==> config.mk <==
export PLATFORM = asap7
export DESIGN_NAME = gameboy_top
export DESIGN_NICKNAME = d
export VERILOG_FILES = /design/src/rtl/gb_pkg.sv /design/src/rtl/gb_video_timing.sv /design/src/rtl/gameboy_top.sv
export SDC_FILE = /design/constraint.sdc
export NUM_CORES = 1
export LEC_CHECK = 0
export ABC_AREA = 0
export BUFFER_PORTS_ARGS = -buffer_cell BUFx4_ASAP7_75t_R
export CORE_ASPECT_RATIO = 1.1
export CORE_MARGIN = 1
export CORE_UTILIZATION = 62
export CORNER = TC
export DETAILED_ROUTE_END_ITERATION = 16
export GPL_ROUTABILITY_DRIVEN = 0
export PLACE_DENSITY_LB_ADDON = 0.25
export SYNTH_ARGS = -nofsm -noshare
export SYNTH_HDL_FRONTEND = slang
export SYNTH_SLANG_ARGS = --single-unit
export TNS_END_PERCENT = 10
==> constraint.sdc <==
# times in ps, capacitances in fF
create_clock -name cpu_clk -period 950 [get_ports cpu_clk]
set_input_delay 95 -clock cpu_clk [delete_from_list [all_inputs] [get_ports cpu_clk]]
set_output_delay 95 -clock cpu_clk [all_outputs]
set_load 3 [all_outputs]
==> src/rtl/gb_pkg.sv <==
// Shared constants, palette and joypad layout for the Game Boy display shell.
package gb_pkg;

    // 720x480 progressive timing (one pixel per clock)
    localparam logic [9:0] H_ACTIVE = 10'd720;
    localparam logic [9:0] H_TOTAL  = 10'd858;
    localparam logic [9:0] H_LAST   = 10'd857;
    localparam logic [9:0] HS_START = 10'd736;
    localparam logic [9:0] HS_END   = 10'd797;
    localparam logic [9:0] V_ACTIVE = 10'd480;
    localparam logic [9:0] V_TOTAL  = 10'd525;
    localparam logic [9:0] V_LAST   = 10'd524;
    localparam logic [9:0] VS_START = 10'd489;
    localparam logic [9:0] VS_END   = 10'd494;

    // 160x144 LCD scaled 3x, placed inside the active area
    localparam logic [9:0] WIN_X0   = 10'd120;
    localparam logic [9:0] WIN_X1   = 10'd599;
    localparam logic [9:0] WIN_Y0   = 10'd24;
    localparam logic [9:0] WIN_Y1   = 10'd455;
    localparam logic [1:0] SCALE_M1 = 2'd2;

    // DMG-style green palette indexed by shade
    localparam logic [23:0] PALETTE [4] = '{
        24'h9BBC0F,
        24'h8BAC0F,
        24'h306230,
        24'h0F380F
    };

    // Button layout, MSB first, matching the regA pressed mask
    typedef struct packed {
        logic start;
        logic select;
        logic b;
        logic a;
        logic down;
        logic up;
        logic left;
        logic right;
    } joypad_t;

    // Checkerboard shade from scrolled LCD coordinates (8-bit wrap adds)
    function automatic logic [1:0] bg_shade(input logic [7:0] gx, input logic [7:0] gy,
                                            input logic [7:0] scx, input logic [7:0] scy);
        logic [7:0] x;
        logic [7:0] y;
        x = gx + scx;
        y = gy + scy;
        return {x[4] ^ y[4], x[3] ^ y[3]};
    endfunction

endpackage

==> src/rtl/gb_video_timing.sv <==
// Pixel/line counters, sync and enable levels, and LCD coordinate generation.
// All outputs are combinational and aligned with the counter values.
module gb_video_timing
    import gb_pkg::*;
(
    input  logic       clk_i,
    input  logic       rst_i,
    output logic [9:0] h_o,
    output logic [9:0] v_o,
    output logic       active_o,
    output logic       hs_n_o,
    output logic       vs_n_o,
    output logic       in_win_o,
    output logic [7:0] gx_o,
    output logic [7:0] gy_o
);

    logic [9:0] h_q, h_d;
    logic [9:0] v_q, v_d;
    logic [1:0] sx_q, sx_d;
    logic [1:0] sy_q, sy_d;
    logic [7:0] gx_q, gx_d;
    logic [7:0] gy_q, gy_d;

    // Next-state for counters; gx/gy advance every third pixel/line so no divider is needed
    always_comb begin
        h_d  = h_q + 10'd1;
        v_d  = v_q;
        sx_d = sx_q;
        gx_d = gx_q;
        sy_d = sy_q;
        gy_d = gy_q;

        if (h_q == H_LAST) begin
            h_d = '0;
            v_d = (v_q == V_LAST) ? '0 : v_q + 10'd1;
        end

        // Horizontal sub-counter restarts so that the first window pixel is gx=0
        if (h_d == WIN_X0) begin
            sx_d = '0;
            gx_d = '0;
        end else if (sx_q == SCALE_M1) begin
            sx_d = '0;
            gx_d = gx_q + 8'd1;
        end else begin
            sx_d = sx_q + 2'd1;
        end

        // Vertical sub-counter steps once per line, restarting on the first window line
        if (h_q == H_LAST) begin
            if (v_d == WIN_Y0) begin
                sy_d = '0;
                gy_d = '0;
            end else if (sy_q == SCALE_M1) begin
                sy_d = '0;
                gy_d = gy_q + 8'd1;
            end else begin
                sy_d = sy_q + 2'd1;
            end
        end
    end

    // Counter state registers with synchronous reset to the top-left of the frame
    always_ff @(posedge clk_i) begin
        if (rst_i) begin
            h_q  <= '0;
            v_q  <= '0;
            sx_q <= '0;
            sy_q <= '0;
            gx_q <= '0;
            gy_q <= '0;
        end else begin
            h_q  <= h_d;
            v_q  <= v_d;
            sx_q <= sx_d;
            sy_q <= sy_d;
            gx_q <= gx_d;
            gy_q <= gy_d;
        end
    end

    assign h_o      = h_q;
    assign v_o      = v_q;
    assign gx_o     = gx_q;
    assign gy_o     = gy_q;
    assign active_o = (h_q < H_ACTIVE) && (v_q < V_ACTIVE);
    assign hs_n_o   = !((h_q >= HS_START) && (h_q <= HS_END));
    assign vs_n_o   = !((v_q >= VS_START) && (v_q <= VS_END));
    assign in_win_o = (h_q >= WIN_X0) && (h_q <= WIN_X1) &&
                      (v_q >= WIN_Y0) && (v_q <= WIN_Y1);

endmodule

==> src/rtl/gameboy_top.sv <==
// Game Boy display shell: video output, joypad synchronisation and the
// per-frame debug register updates that scroll the background.
module gameboy_top
    import gb_pkg::*;
(
    input  logic        cpu_clk,
    input  logic        rst,
    input  logic        joypad_up,
    input  logic        joypad_down,
    input  logic        joypad_left,
    input  logic        joypad_right,
    input  logic        joypad_a,
    input  logic        joypad_b,
    input  logic        joypad_start,
    input  logic        joypad_select,
    output logic        HDMI_TX_DE,
    output logic        HDMI_TX_HS,
    output logic        HDMI_TX_VS,
    output logic [23:0] HDMI_TX_D,
    output logic [7:0]  regA,
    output logic [7:0]  regB,
    output logic [7:0]  regC,
    output logic [7:0]  regD,
    output logic [7:0]  regE,
    output logic [7:0]  regF,
    output logic [7:0]  regH,
    output logic [7:0]  regL
);

    logic [9:0] h;
    logic [9:0] v;
    logic       active;
    logic       hs_n;
    logic       vs_n;
    logic       in_win;
    logic [7:0] gx;
    logic [7:0] gy;

    gb_video_timing u_timing (
        .clk_i    (cpu_clk),
        .rst_i    (rst),
        .h_o      (h),
        .v_o      (v),
        .active_o (active),
        .hs_n_o   (hs_n),
        .vs_n_o   (vs_n),
        .in_win_o (in_win),
        .gx_o     (gx),
        .gy_o     (gy)
    );

    // ---------------- joypad ----------------
    joypad_t raw;
    joypad_t sync1_q;
    joypad_t sync2_q;
    joypad_t pressed;

    assign raw = {joypad_start, joypad_select, joypad_b, joypad_a,
                  joypad_down, joypad_up, joypad_left, joypad_right};
    assign pressed = ~sync2_q;

    // Two-flop synchroniser; idles released (high) out of reset
    always_ff @(posedge cpu_clk) begin
        if (rst) begin
            sync1_q <= '1;
            sync2_q <= '1;
        end else begin
            sync1_q <= raw;
            sync2_q <= sync1_q;
        end
    end

    // ---------------- debug registers ----------------
    logic       frame_upd;
    logic [7:0] regA_q, regA_d;
    logic [7:0] regB_q, regB_d;
    logic [7:0] regC_q, regC_d;
    logic [7:0] regD_q, regD_d;
    logic [7:0] regE_q, regE_d;
    logic [7:0] regF_q, regF_d;
    logic [15:0] hl_q, hl_d;
    logic       prev_start_q, prev_start_d;
    logic       prev_a_q, prev_a_d;

    // Single-cycle strobe on entry into vertical blanking
    assign frame_upd = (h == 10'd0) && (v == V_ACTIVE);

    // Per-frame register update from the synchronised button state
    always_comb begin
        regA_d       = regA_q;
        regB_d       = regB_q;
        regC_d       = regC_q;
        regD_d       = regD_q;
        regE_d       = regE_q;
        regF_d       = regF_q;
        hl_d         = hl_q;
        prev_start_d = prev_start_q;
        prev_a_d     = prev_a_q;

        if (frame_upd) begin
            regA_d = pressed;

            case ({pressed.right, pressed.left})
                2'b10:   regC_d = regC_q + 8'd1;
                2'b01:   regC_d = regC_q - 8'd1;
                default: regC_d = regC_q;
            endcase

            case ({pressed.down, pressed.up})
                2'b10:   regD_d = regD_q + 8'd1;
                2'b01:   regD_d = regD_q - 8'd1;
                default: regD_d = regD_q;
            endcase

            if (pressed.start && !prev_start_q) regE_d = regE_q + 8'd1;
            if (pressed.a && !prev_a_q)         regB_d = regB_q + 8'd1;

            hl_d         = hl_q + 16'd1;
            regF_d       = {(pressed == '0), 7'b0};
            prev_start_d = pressed.start;
            prev_a_d     = pressed.a;
        end
    end

    // Debug register state; regF reset value reflects "no buttons pressed"
    always_ff @(posedge cpu_clk) begin
        if (rst) begin
            regA_q       <= '0;
            regB_q       <= '0;
            regC_q       <= '0;
            regD_q       <= '0;
            regE_q       <= '0;
            regF_q       <= 8'h80;
            hl_q         <= '0;
            prev_start_q <= 1'b0;
            prev_a_q     <= 1'b0;
        end else begin
            regA_q       <= regA_d;
            regB_q       <= regB_d;
            regC_q       <= regC_d;
            regD_q       <= regD_d;
            regE_q       <= regE_d;
            regF_q       <= regF_d;
            hl_q         <= hl_d;
            prev_start_q <= prev_start_d;
            prev_a_q     <= prev_a_d;
        end
    end

    assign regA = regA_q;
    assign regB = regB_q;
    assign regC = regC_q;
    assign regD = regD_q;
    assign regE = regE_q;
    assign regF = regF_q;
    assign regH = hl_q[15:8];
    assign regL = hl_q[7:0];

    // ---------------- video output ----------------
    logic        de_q, de_d;
    logic        hs_q, hs_d;
    logic        vs_q, vs_d;
    logic [23:0] pix_q, pix_d;

    // Pixel colour: scrolled checkerboard inside the window, black elsewhere, zero in blanking
    always_comb begin
        de_d  = active;
        hs_d  = hs_n;
        vs_d  = vs_n;
        pix_d = '0;
        if (active && in_win) begin
            pix_d = PALETTE[bg_shade(gx, gy, regC_q, regD_q)];
        end
    end

    // Output stage: all video signals registered together, one cycle behind the counters
    always_ff @(posedge cpu_clk) begin
        if (rst) begin
            de_q  <= 1'b0;
            hs_q  <= 1'b1;
            vs_q  <= 1'b1;
            pix_q <= '0;
        end else begin
            de_q  <= de_d;
            hs_q  <= hs_d;
            vs_q  <= vs_d;
            pix_q <= pix_d;
        end
    end

    assign HDMI_TX_DE = de_q;
    assign HDMI_TX_HS = hs_q;
    assign HDMI_TX_VS = vs_q;
    assign HDMI_TX_D  = pix_q;

endmodule

==> results of run 1 <==
-- power by group --
group | internal (mW) | total [mW] | switching, mW
clock network | 0.139 | 0.202 | 0.0635
logic | 0.00636 | 0.0147 | 0.00824
registers | 0.149 | 0.152 | 0.00256
total | 0.294 | 0.369 | 0.0743
-- worst max-delay path by stage --
stage                                       end  depth (start not counted)
final                      regB[7]$_SDFFE_PP0P_                          8
after floorplan           hl_q[14]$_SDFFE_PP0P_                          8
after global routing       regB[7]$_SDFFE_PP0P_                          8
after detailed placement   regB[7]$_SDFFE_PP0P_                          8
after global placement     regB[7]$_SDFFE_PP0P_                          8
after CTS                  regB[7]$_SDFFE_PP0P_                          8
-- critical path, stage by stage, from the launching register on --
cell and delay, ps:
DFFHQNx1 71, OR4x1 60, OR4x1 43, OR5x1 44, BUFx3 39, OR5x1 70
OR4x1 54, OR4x1 44, NAND2x1 12
-- placed cells by master, fill, tap and decap left out, drive strengths merged --
master,netlist,final
MAJ,4,4
XOR2,5,5
TIELO,1,11
NOR2,10,10
AND4,11,11
OAI22,1,1
OR5,12,12
AO32,2,2
OR3,32,32
AND2,34,34
OAI21,19,19
AND3,48,48
FA,7,7
OR2,31,31
OA21,9,9
DFFHQN,117,117
OR4,32,32
AOI21,9,9
INV,110,115
BUF,58,118
XNOR2,36,36
OA211,16,16
NAND3,2,2
NAND2,55,55
AND5,5,5
AO21,17,17
-- synthesized netlist by cell type (2+ instances only) --
master / number
AND2x2: 34
AND3x1: 47
AND4x1: 11
AND5x1: 5
AO21x1: 17
AO32x1: 2
AOI21x1: 9
BUFx2: 55
BUFx3: 3
DFFHQNx1: 117
FAx1: 7
INVx1: 110
MAJx2: 4
NAND2x1: 55
NAND3x1: 2
NOR2x1: 10
OA211x2: 16
OA21x2: 9
OAI21x1: 19
OR2x2: 31
OR3x1: 32
OR4x1: 32
OR5x1: 12
XNOR2x1: 2
XNOR2x2: 34
XOR2x2: 5
-- cells by family after synthesis --
| family | share of synthesized area [%] |
|---|---|
| xor+xnor | 7.79 |
| simple gates | 29.6 |
| other cells | 0.0516 |
| buf+inv | 10.7 |
| compound gates | 9.34 |
| flops | 40.2 |
| fa+ha+maj | 2.30 |
-- final cells by class --
type                    instances  share of cell area [%]
multi-input cells             397                    41.8
flip-flops and latches        117                    34.3
repair buffers                 91                    9.31
clock buffers                  27                    6.17
inverters                     110                    4.85
well taps                      90                    2.64
tie cells                      11                   0.484
clock inverters                 5                   0.440
-- metrics by stage --
stage	worst slack, ps	hold slack [ps]	total power, mW	std cells
6_report	484	41.7	0.369	848
5_1_grt	480	36.2	0.376	848
4_1_cts	493	39.8	0.370	848
3_5_place_dp	493	46.1	0.171	816
3_3_place_gp	499	45.9	0.171	816
2_1_floorplan	541	45.7	0.170	693
-- per-layer routing --
metal | part of all wire [%] | GRT usage, % | routed length [um]
M6 | 0 | 0 | 0
M5 | 3.3 | 3.20 | 47
M7 | 0 | 0 | 0
M4 | 9.1 | 3.61 | 130
M2 | 37 | 20.6 | 530
M3 | 50 | 19.7 | 720
==> flow_metrics.py, run 1 <==
metrics = {
    "outcome": {
        "status": "completed",
    },
    "power": {
        "ir_drop_v": 0.00215,
        "p_per_area_nw_per_um2": 3710,
        "p_leak_nw": 107,
    },
    "detailed_routing": {
        "drt_iter0_drc": 139,
        "vias_per_cell": 6.70,
        "final_antenna_net_count": 0,
        "wl_um": 1430,
        "firstDrtPassIters": 4,
        "drc": 0,
        "wire_per_inst_um": 1.68,
        "vias": 5682,
    },
    "sta": {
        "hold_viol": 0,
        "fin_crit_sh_pct": 49.0,
        "maxSlewHeadroom_pct": 38.9,
        "post-route-min-period_ps": 466,
        "grt_setup_unrepaired": "no",
        "tightest_slew_ps": 196,
        "max_freq_mhz": 2150,
        "setup_viol": 0,
        "drv_slew": 0,
        "fin_setup_tns_ps": 0,
        "clock_skew_ps": 5.77,
    },
    "clock_network": {
        "cts_buffers": 17,
        "ctsHoldBuffers": 0,
        "cts_tree": "built",
        "cts_max_level": 4,
        "clk_latency_ps": 84,
        "cts_resized": 0,
        "clock_sinks": 117,
        "clock_path_buffers": 2,
        "postCtsSetupBuffers": 0,
        "clk_pin_slew_worst_paths_ps": 14,
        "clock-root-buffer": "BUFx4",
    },
    "critical_path": {
        "r2r_start": "u_timing.v_o[5]$_SDFF_PP0_",
        "crit_fanout": 29,
        "rr_endpoint": "regB[7]$_SDFFE_PP0P_",
        "path_class": "flip-flop to flip-flop",
        "startpoint": "u_timing.v_o[5]$_SDFF_PP0_",
        "worstSetupStartpointType": "flip-flop",
        "critical_path.endpoint_type": "flip-flop",
        "reg2reg_depth": 8,
        "crit_arrival_ps": 535,
        "r2r_slack_ps": 484,
        "cp.required_ps": 1019,
    },
    "final_layout": {
        "largest_register_ffs": 16,
        "multi_input_area_um2": 41.6,
        "fin_area_um2": 99.4,
        "antenna_cells": 0,
        "nets": 762,
        "final_core_util_pct": 73.6,
        "syn2layout_area_growth_pct": 17.3,
        "top_register": "hl_q",
        "seqCellArea_um2": 34.1,
        "drive_gt1_share_pct": 34.0,
        "fill_cells": 645,
    },
    "min_path": {
        "hold_depth": 2,
        "min_path_type": "primary input to flip-flop",
        "min_to": "sync1_q[4]$_SDFF_PP1_",
        "min-delay-start": "joypad_a",
    },
    "die": {
        "ioPinCount": 101,
        "fp-row-count": 45,
        "die_x_um": 13.2,
        "dieArea_um2": 188,
        "core_area_um2": 135,
        "initial_utilization_pct": 62.7,
        "die-height_um": 14.3,
    },
    "run": {
        "cap_violations": 0,
    },
    "logic_synthesis": {
        "postSynthCellCount": 683,
        "synth_top_cell_by_area": "DFFHQNx1",
        "syn_avg_cell_area_um2": 0.124,
        "async_flop_share_pct": 0,
        "yosysWarningCount": 1,
        "ys_ff_latch": 117,
        "synthFlopType": "DFFHQNx1",
        "ys_top_cells_by_area": "DFFHQNx1 (40%), XNOR2x2 (6.4%), INVx1 (5.7%)",
        "netlist_area_um2": 84.8,
        "synth.top_cell.area_share_pct": 40.2,
        "yosysSeqAreaShare_pct": 40.2,
        "synth_cell_types": 29,
    },
    "global_route": {
        "grt_use_total_pct": 9.67,
        "grt_pass1_vias": 5564,
        "grt_pass1_wl_um": 2420,
        "grt_max_degree": 77,
        "grt_remaining_overflow": 0,
    },
    "place": {
        "post-dp-hpwl_um": 1050,
        "placed_cell_area_um2": 92.9,
        "portBuffers": 89,
    },
}
Power figures use the tool's default switching activity.
==> inputs of run 2 (changes only) <==
- CORE_UTILIZATION: 62 -> 52
- clock period: 950 -> 390 ps (I/O delays scaled with it)
==> flow_metrics.py, run 2 (synthesized netlist as in run 1, its figures left out) <==
metrics = {
    "outcome": {
        "status": "completed",
    },
    "die": {
        "die-height_um": 15.4,
        "ioPinCount": 101,
        "fp-row-count": 49,
        "initial_utilization_pct": 53.0,
        "die_x_um": 14.2,
        "core_area_um2": 160,
        "dieArea_um2": 218,
    },
    "clock_network": {
        "clock_sinks": 117,
        "clk_latency_ps": 83,
        "cts_tree": "built",
        "clock_path_buffers": 2,
        "clock-root-buffer": "BUFx4",
        "cts_buffers": 17,
        "cts_max_level": 4,
        "clk_pin_slew_worst_paths_ps": 15,
        "cts_resized": 0,
    },
    "critical_path": {
        "cp.required_ps": 459,
        "slowest_delay_ps": 59,
        "path_cells": "OR4x1 > OR4x1 > OR5x1 > BUFx6f > OR4x1 > OR5x1 > XNOR2x2 > AND2x2",
        "worstSetupStartpointType": "flip-flop",
        "r2r_start": "u_timing.v_o[8]$_SDFF_PP0_",
        "crit_path_top_delay_cell": "OR5x1",
        "path_common_cell": "OR4x1",
        "reg2reg_depth": 8,
        "rr_endpoint": "hl_q[15]$_SDFFE_PP0P_",
        "crit_fanout": 3,
        "path_class": "flip-flop to flip-flop",
        "critical_path.endpoint_type": "flip-flop",
        "crit_arrival_ps": 454,
        "r2r_slack_ps": 5,
    },
    "min_path": {
        "min_path_type": "primary input to flip-flop",
        "hold_depth": 3,
        "min-delay-start": "rst",
        "min_to": "u_timing.v_o[2]$_SDFF_PP0_",
    },
    "power": {
        "ir_drop_v": 0.00319,
        "finalPower_uw": 820,
        "p_leak_nw": 115,
        "p_per_area_nw_per_um2": 7950,
    },
    "final_layout": {
        "largest_register_ffs": 16,
        "top_register": "hl_q",
        "syn2layout_area_growth_pct": 21.7,
        "final_common_cell": "DFFHQNx1",
        "drive_gt1_share_pct": 38.5,
        "multi_input_area_um2": 41.6,
        "fin_area_um2": 103,
        "final_cells": 911,
        "antenna_cells": 0,
        "fill_cells": 827,
        "final_cell_mix": "DFFHQNx1 (117), INVx1 (109), BUFx4 (90)",
        "nets": 817,
        "seqCellArea_um2": 34.1,
    },
    "sta": {
        "hold_viol": 0,
        "fin_crit_sh_pct": 98.7,
        "max_freq_mhz": 2600,
        "post-route-min-period_ps": 385,
        "clock_skew_ps": 5.13,
        "fin_setup_tns_ps": 0,
        "drv_slew": 0,
        "grt_setup_unrepaired": "yes",
        "finalHoldWorstSlack_ps": 14.8,
        "maxSlewHeadroom_pct": 33.7,
        "tightest_slew_ps": 212,
        "setup_viol": 0,
    },
    "detailed_routing": {
        "final_antenna_net_count": 0,
        "m3_length_um": 806,
        "drc": 0,
        "vias_per_cell": 6.46,
        "drt_iter0_drc": 80,
        "m2_length_um": 555,
        "firstDrtPassIters": 4,
        "route.m4.wl_um": 120,
        "vias": 5888,
        "wire_per_inst_um": 1.69,
        "wl_um": 1540,
    },
    "run": {
        "cap_violations": 0,
    },
    "place": {
        "post-dp-hpwl_um": 1160,
        "dp_cells": 861,
        "placed_cell_area_um2": 96.5,
        "portBuffers": 89,
    },
    "global_route": {
        "grt_pass1_wl_um": 2520,
        "grt_pass1_vias": 5789,
        "grt_remaining_overflow": 0,
        "grt_use_total_pct": 8.74,
        "grt_max_degree": 77,
    },
}
run 2: cell types whose count changed in the layout (fill, tap and decap cells not counted), moves of 3 or more:
cell,change
BUFx3,+34
BUFx2,+16
INVx3,+5
BUFx6f,+4
BUFx24,-3
run 2: cell type report:
cell class | count | area share (%)
tie | 11 | 0.466
inverter | 110 | 4.68
clock buffer | 22 | 4.41
sequential | 117 | 33.1
clock inverter | 10 | 0.763
tap | 98 | 2.77
multi-input combinational | 397 | 40.3
timing repair buffer | 146 | 13.6
run 2: how the worst max path moves through the flow:
| stage | from | to | slack, ps | cells past startpoint |
|---|---|---|---|---|
| finish | u_timing.v_o[8]$_SDFF_PP0_ | hl_q[15]$_SDFFE_PP0P_ | 5 | 8 |
| global route | u_timing.v_o[5]$_SDFF_PP0_ | regE[6]$_SDFFE_PP0P_ | -2 | 8 |
| CTS | u_timing.v_o[7]$_SDFF_PP0_ | regE[6]$_SDFFE_PP0P_ | 5 | 8 |
| detailed placement | u_timing.v_o[7]$_SDFF_PP0_ | regE[6]$_SDFFE_PP0P_ | -1 | 8 |
| global placement | u_timing.v_o[8]$_SDFF_PP0_ | regE[6]$_SDFFE_PP0P_ | 2 | 8 |
| floorplan | u_timing.v_o[5]$_SDFF_PP0_ | hl_q[14]$_SDFFE_PP0P_ | -17 | 8 |
run 2: routing by layer:
metal	up-vias	share of wire [%]	GRT usage [%]
M1	2414	-	-
M2	3098	36	17.9
M3	299	52	18.6
M4	77	7.8	2.96
M5	0	3.6	2.97
M6	0	0	0
M7	-	0	0
run 2: per-stage QoR:
stage / worst slack, ps / util [%]
2_1_floorplan: -16.8 / -
3_3_place_gp: 1.71 / 60.3
3_5_place_dp: -1.24 / 60.3
4_1_cts: 4.70 / 64.0
5_1_grt: -2.02 / 64.5
6_report: 5.21 / 64.5
run 2: timing repair:
action	CTS	global route
hold buffers	9	8
endpoints found under the hold margin	12	8
endpoints found under the setup margin	1	2
pin swaps	1	1
setup buffers	0	1
run 2: worst max-delay path, delay by kind of cell, from the launching register on:
family / cells / cell delay (ps)
AND/OR/NAND/NOR: 6 / 258
flip-flops: 1 / 54
XOR/XNOR: 1 / 32
buffers and inverters: 1 / 26
run 2: power breakdown:
group / internal (mW) / switching [mW] / total [mW]
clock network: 0.252 / 0.156 / 0.409
registers: 0.364 / 0.00403 / 0.368
logic: 0.0200 / 0.0238 / 0.0439
total: 0.636 / 0.184 / 0.820
==> inputs of run 3 (changes only) <==
- ABC_AREA: 0 -> 1
- CORE_MARGIN: 1 -> unset
- CORE_UTILIZATION: 52 -> 53
==> flow_metrics.py, run 3 <==
metrics = {
    "sta": {
        "hold_viol": 0,
        "max_freq_mhz": 2750,
        "drv_slew": 0,
        "post-route-min-period_ps": 364,
        "fin_crit_sh_pct": 93.4,
        "finalHoldWorstSlack_ps": 7.86,
        "fin_setup_tns_ps": 0,
        "tightest_slew_ps": 99.6,
        "maxSlewHeadroom_pct": 68.9,
        "clock_skew_ps": 6.00,
        "grt_setup_unrepaired": "no",
        "setup_viol": 0,
    },
    "critical_path": {
        "path_class": "flip-flop to flip-flop",
        "r2r_slack_ps": 26,
        "crit_arrival_ps": 430,
        "critical_path.endpoint_type": "flip-flop",
        "crit_fanout": 8,
        "reg2reg_depth": 11,
        "cp.required_ps": 456,
        "rr_endpoint": "u_timing.gy_o[4]$_SDFFE_PP0P_",
        "r2r_start": "u_timing.h_o[5]$_SDFF_PP0_",
        "worstSetupStartpointType": "flip-flop",
    },
    "power": {
        "p_per_area_nw_per_um2": 6880,
        "ir_drop_v": 0.00329,
        "p_leak_nw": 125,
    },
    "logic_synthesis": {
        "post-synth-top-count-cell": "INVx1",
        "yosysSeqAreaShare_pct": 33.3,
        "ys_ff_latch": 117,
        "async_flop_share_pct": 0,
        "synth_cell_types": 37,
        "synthFlopType": "DFFHQNx1",
        "synth.top_cell.area_share_pct": 33.3,
        "yosysWarningCount": 1,
        "ys_top_cells_by_count": "INVx1 (127), DFFHQNx1 (117), NOR2x1 (91)",
        "syn_avg_cell_area_um2": 0.122,
        "ys_top_cells_by_area": "DFFHQNx1 (33%), NOR2x1 (7.8%), XOR2x2 (7.2%)",
        "postSynthCellCount": 839,
        "netlist_area_um2": 103,
        "synth_top_cell_by_area": "DFFHQNx1",
    },
    "global_route": {
        "grt_pass1_vias": 6317,
        "grt_max_degree": 24,
        "grt_remaining_overflow": 0,
        "grt_pass1_wl_um": 2930,
        "grt_use_total_pct": 8.84,
    },
    "final_layout": {
        "nets": 956,
        "final_core_util_pct": 63.4,
        "top_register": "hl_q",
        "antenna_cells": 0,
        "fill_cells": 1000,
        "largest_register_ffs": 16,
        "final_common_cell": "INVx1",
        "drive_gt1_share_pct": 35.5,
        "final_cell_mix": "INVx1 (126), DFFHQNx1 (117), NOR2x1 (91)",
        "syn2layout_area_growth_pct": 17.0,
    },
    "clock_network": {
        "clock_sinks": 117,
        "clk_latency_ps": 84,
        "clock-root-buffer": "BUFx4",
        "cts_buffers": 17,
        "clock_path_buffers": 2,
        "cts_tree": "built",
        "clk_pin_slew_worst_paths_ps": 16,
        "cts_resized": 0,
        "cts_max_level": 4,
    },
    "die": {
        "die_x_um": 15.3,
        "ioPinCount": 101,
        "dieArea_um2": 253,
        "initial_utilization_pct": 54.2,
        "fp-row-count": 53,
        "die-height_um": 16.6,
        "core_area_um2": 189,
    },
    "detailed_routing": {
        "vias_per_cell": 6.44,
        "firstDrtPassIters": 4,
        "wire_per_inst_um": 1.72,
        "vias": 6818,
        "wl_um": 1820,
        "drt_iter0_drc": 127,
        "drc": 0,
        "final_antenna_net_count": 0,
    },
    "min_path": {
        "hold_depth": 3,
        "min-delay-start": "rst",
        "min_to": "regE[1]$_SDFFE_PP0P_",
        "min_path_type": "primary input to flip-flop",
    },
    "outcome": {
        "status": "completed",
    },
    "place": {
        "post-dp-hpwl_um": 1410,
        "portBuffers": 89,
    },
    "run": {
        "cap_violations": 0,
    },
}
[run 3: changes by cell type in the layout (fill, tap and decap cells not counted), sizes merged, moves of 14 or more]
cell / previous run / this run
NOR2: 10 / 99
OA21: 9 / 58
XOR2: 5 / 46
XNOR2: 36 / 6
INV: 120 / 146
OR4: 32 / 7
AOI21: 9 / 33
BUF: 168 / 145
OR2: 31 / 8
NAND3: 2 / 21
NAND2: 55 / 72
AND3: 48 / 34
NOR3: 0 / 14
OR3: 32 / 18
[run 3: cell type report]
type,count,area (um^2),area share (%)
multi-input combinational,531,58.2,48.5
sequential,117,34.1,28.4
timing repair buffer,122,11.8,9.87
inverter,139,6.34,5.28
clock buffer,23,4.61,3.84
tap,106,3.09,2.58
clock inverter,9,1.36,1.13
tie,11,0.481,0.401
[run 3: worst max-delay path, stage by stage (launching register included)]
cell and delay (ps):
DFFHQNx1 83, INVx2 30, NOR2x1 14, AND3x2 36
NAND2x2 23, OAI21x1 23, OAI21x1 19, NAND2x1 22
NOR2x2 26, AOI21x1 36, OAI21x1 18, AOI21x1 13
[run 3: worst max path at each step]
stage	start	endpoint	slack, ps	depth (start not counted)
floorplan	sync2_q[0]$_SDFF_PP1_	regC[6]$_SDFFE_PP0P_	9	12
global placement	u_timing.h_o[5]$_SDFF_PP0_	u_timing.gy_o[4]$_SDFFE_PP0P_	32	11
detailed placement	u_timing.h_o[5]$_SDFF_PP0_	u_timing.gy_o[2]$_SDFFE_PP0P_	30	11
CTS	u_timing.h_o[5]$_SDFF_PP0_	u_timing.gy_o[1]$_SDFFE_PP0P_	27	11
global route	u_timing.h_o[1]$_SDFF_PP0_	u_timing.gy_o[4]$_SDFFE_PP0P_	10	11
finish	u_timing.h_o[5]$_SDFF_PP0_	u_timing.gy_o[4]$_SDFFE_PP0P_	26	11
[run 3: timing repair]
item | in CTS | in global routing
endpoints found under the hold margin | 13 | 8
hold buffers | 9 | 8
setup buffers | 0 | 0
[run 3: logic make-up (layout without fill, tap and decap cells)]
kind of cell / after synthesis / after routing / synth area share, %
simple gates: 313 / 313 / 30.4
buf+inv: 190 / 293 / 9.98
compound gates: 159 / 159 / 16.8
flops: 117 / 117 / 33.3
xor+xnor: 52 / 52 / 8.13
fa+ha+maj: 7 / 7 / 1.39
other cells: 1 / 11 / 0.0426
[run 3: power by group]
part | switching, mW | total (mW) | leakage [nW] | internal [mW]
clock network | 0.168 | 0.426 | 8.05 | 0.258
registers | 0.00333 | 0.363 | 25.6 | 0.360
logic | 0.0206 | 0.0366 | 91.0 | 0.0159
total | 0.192 | 0.826 | 125 | 0.634
[run 3: metrics by stage]
stage / total power [mW] / instances / setup slack [ps] / area (um^2)
after floorplan: 0.404 / 849 / 8.67 / 103
after global placement: 0.408 / 1009 / 31.9 / 113
after detailed placement: 0.408 / 1009 / 30.1 / 113
after CTS: 0.828 / 1050 / 27.5 / 119
after global routing: 0.843 / 1058 / 9.86 / 120
final: 0.826 / 1058 / 25.9 / 120
[run 3: layer usage]
| metal | vias to the layer above | wire [um] | GRT usage, % |
|---|---|---|---|
| M1 | 2809 | - | - |
| M2 | 3639 | 729 | 20.8 |
| M3 | 300 | 881 | 17.2 |
| M4 | 70 | 157 | 2.72 |
| M5 | 0 | 47 | 2.45 |
| M6 | 0 | 0 | 0 |
| M7 | - | 0 | 0 |
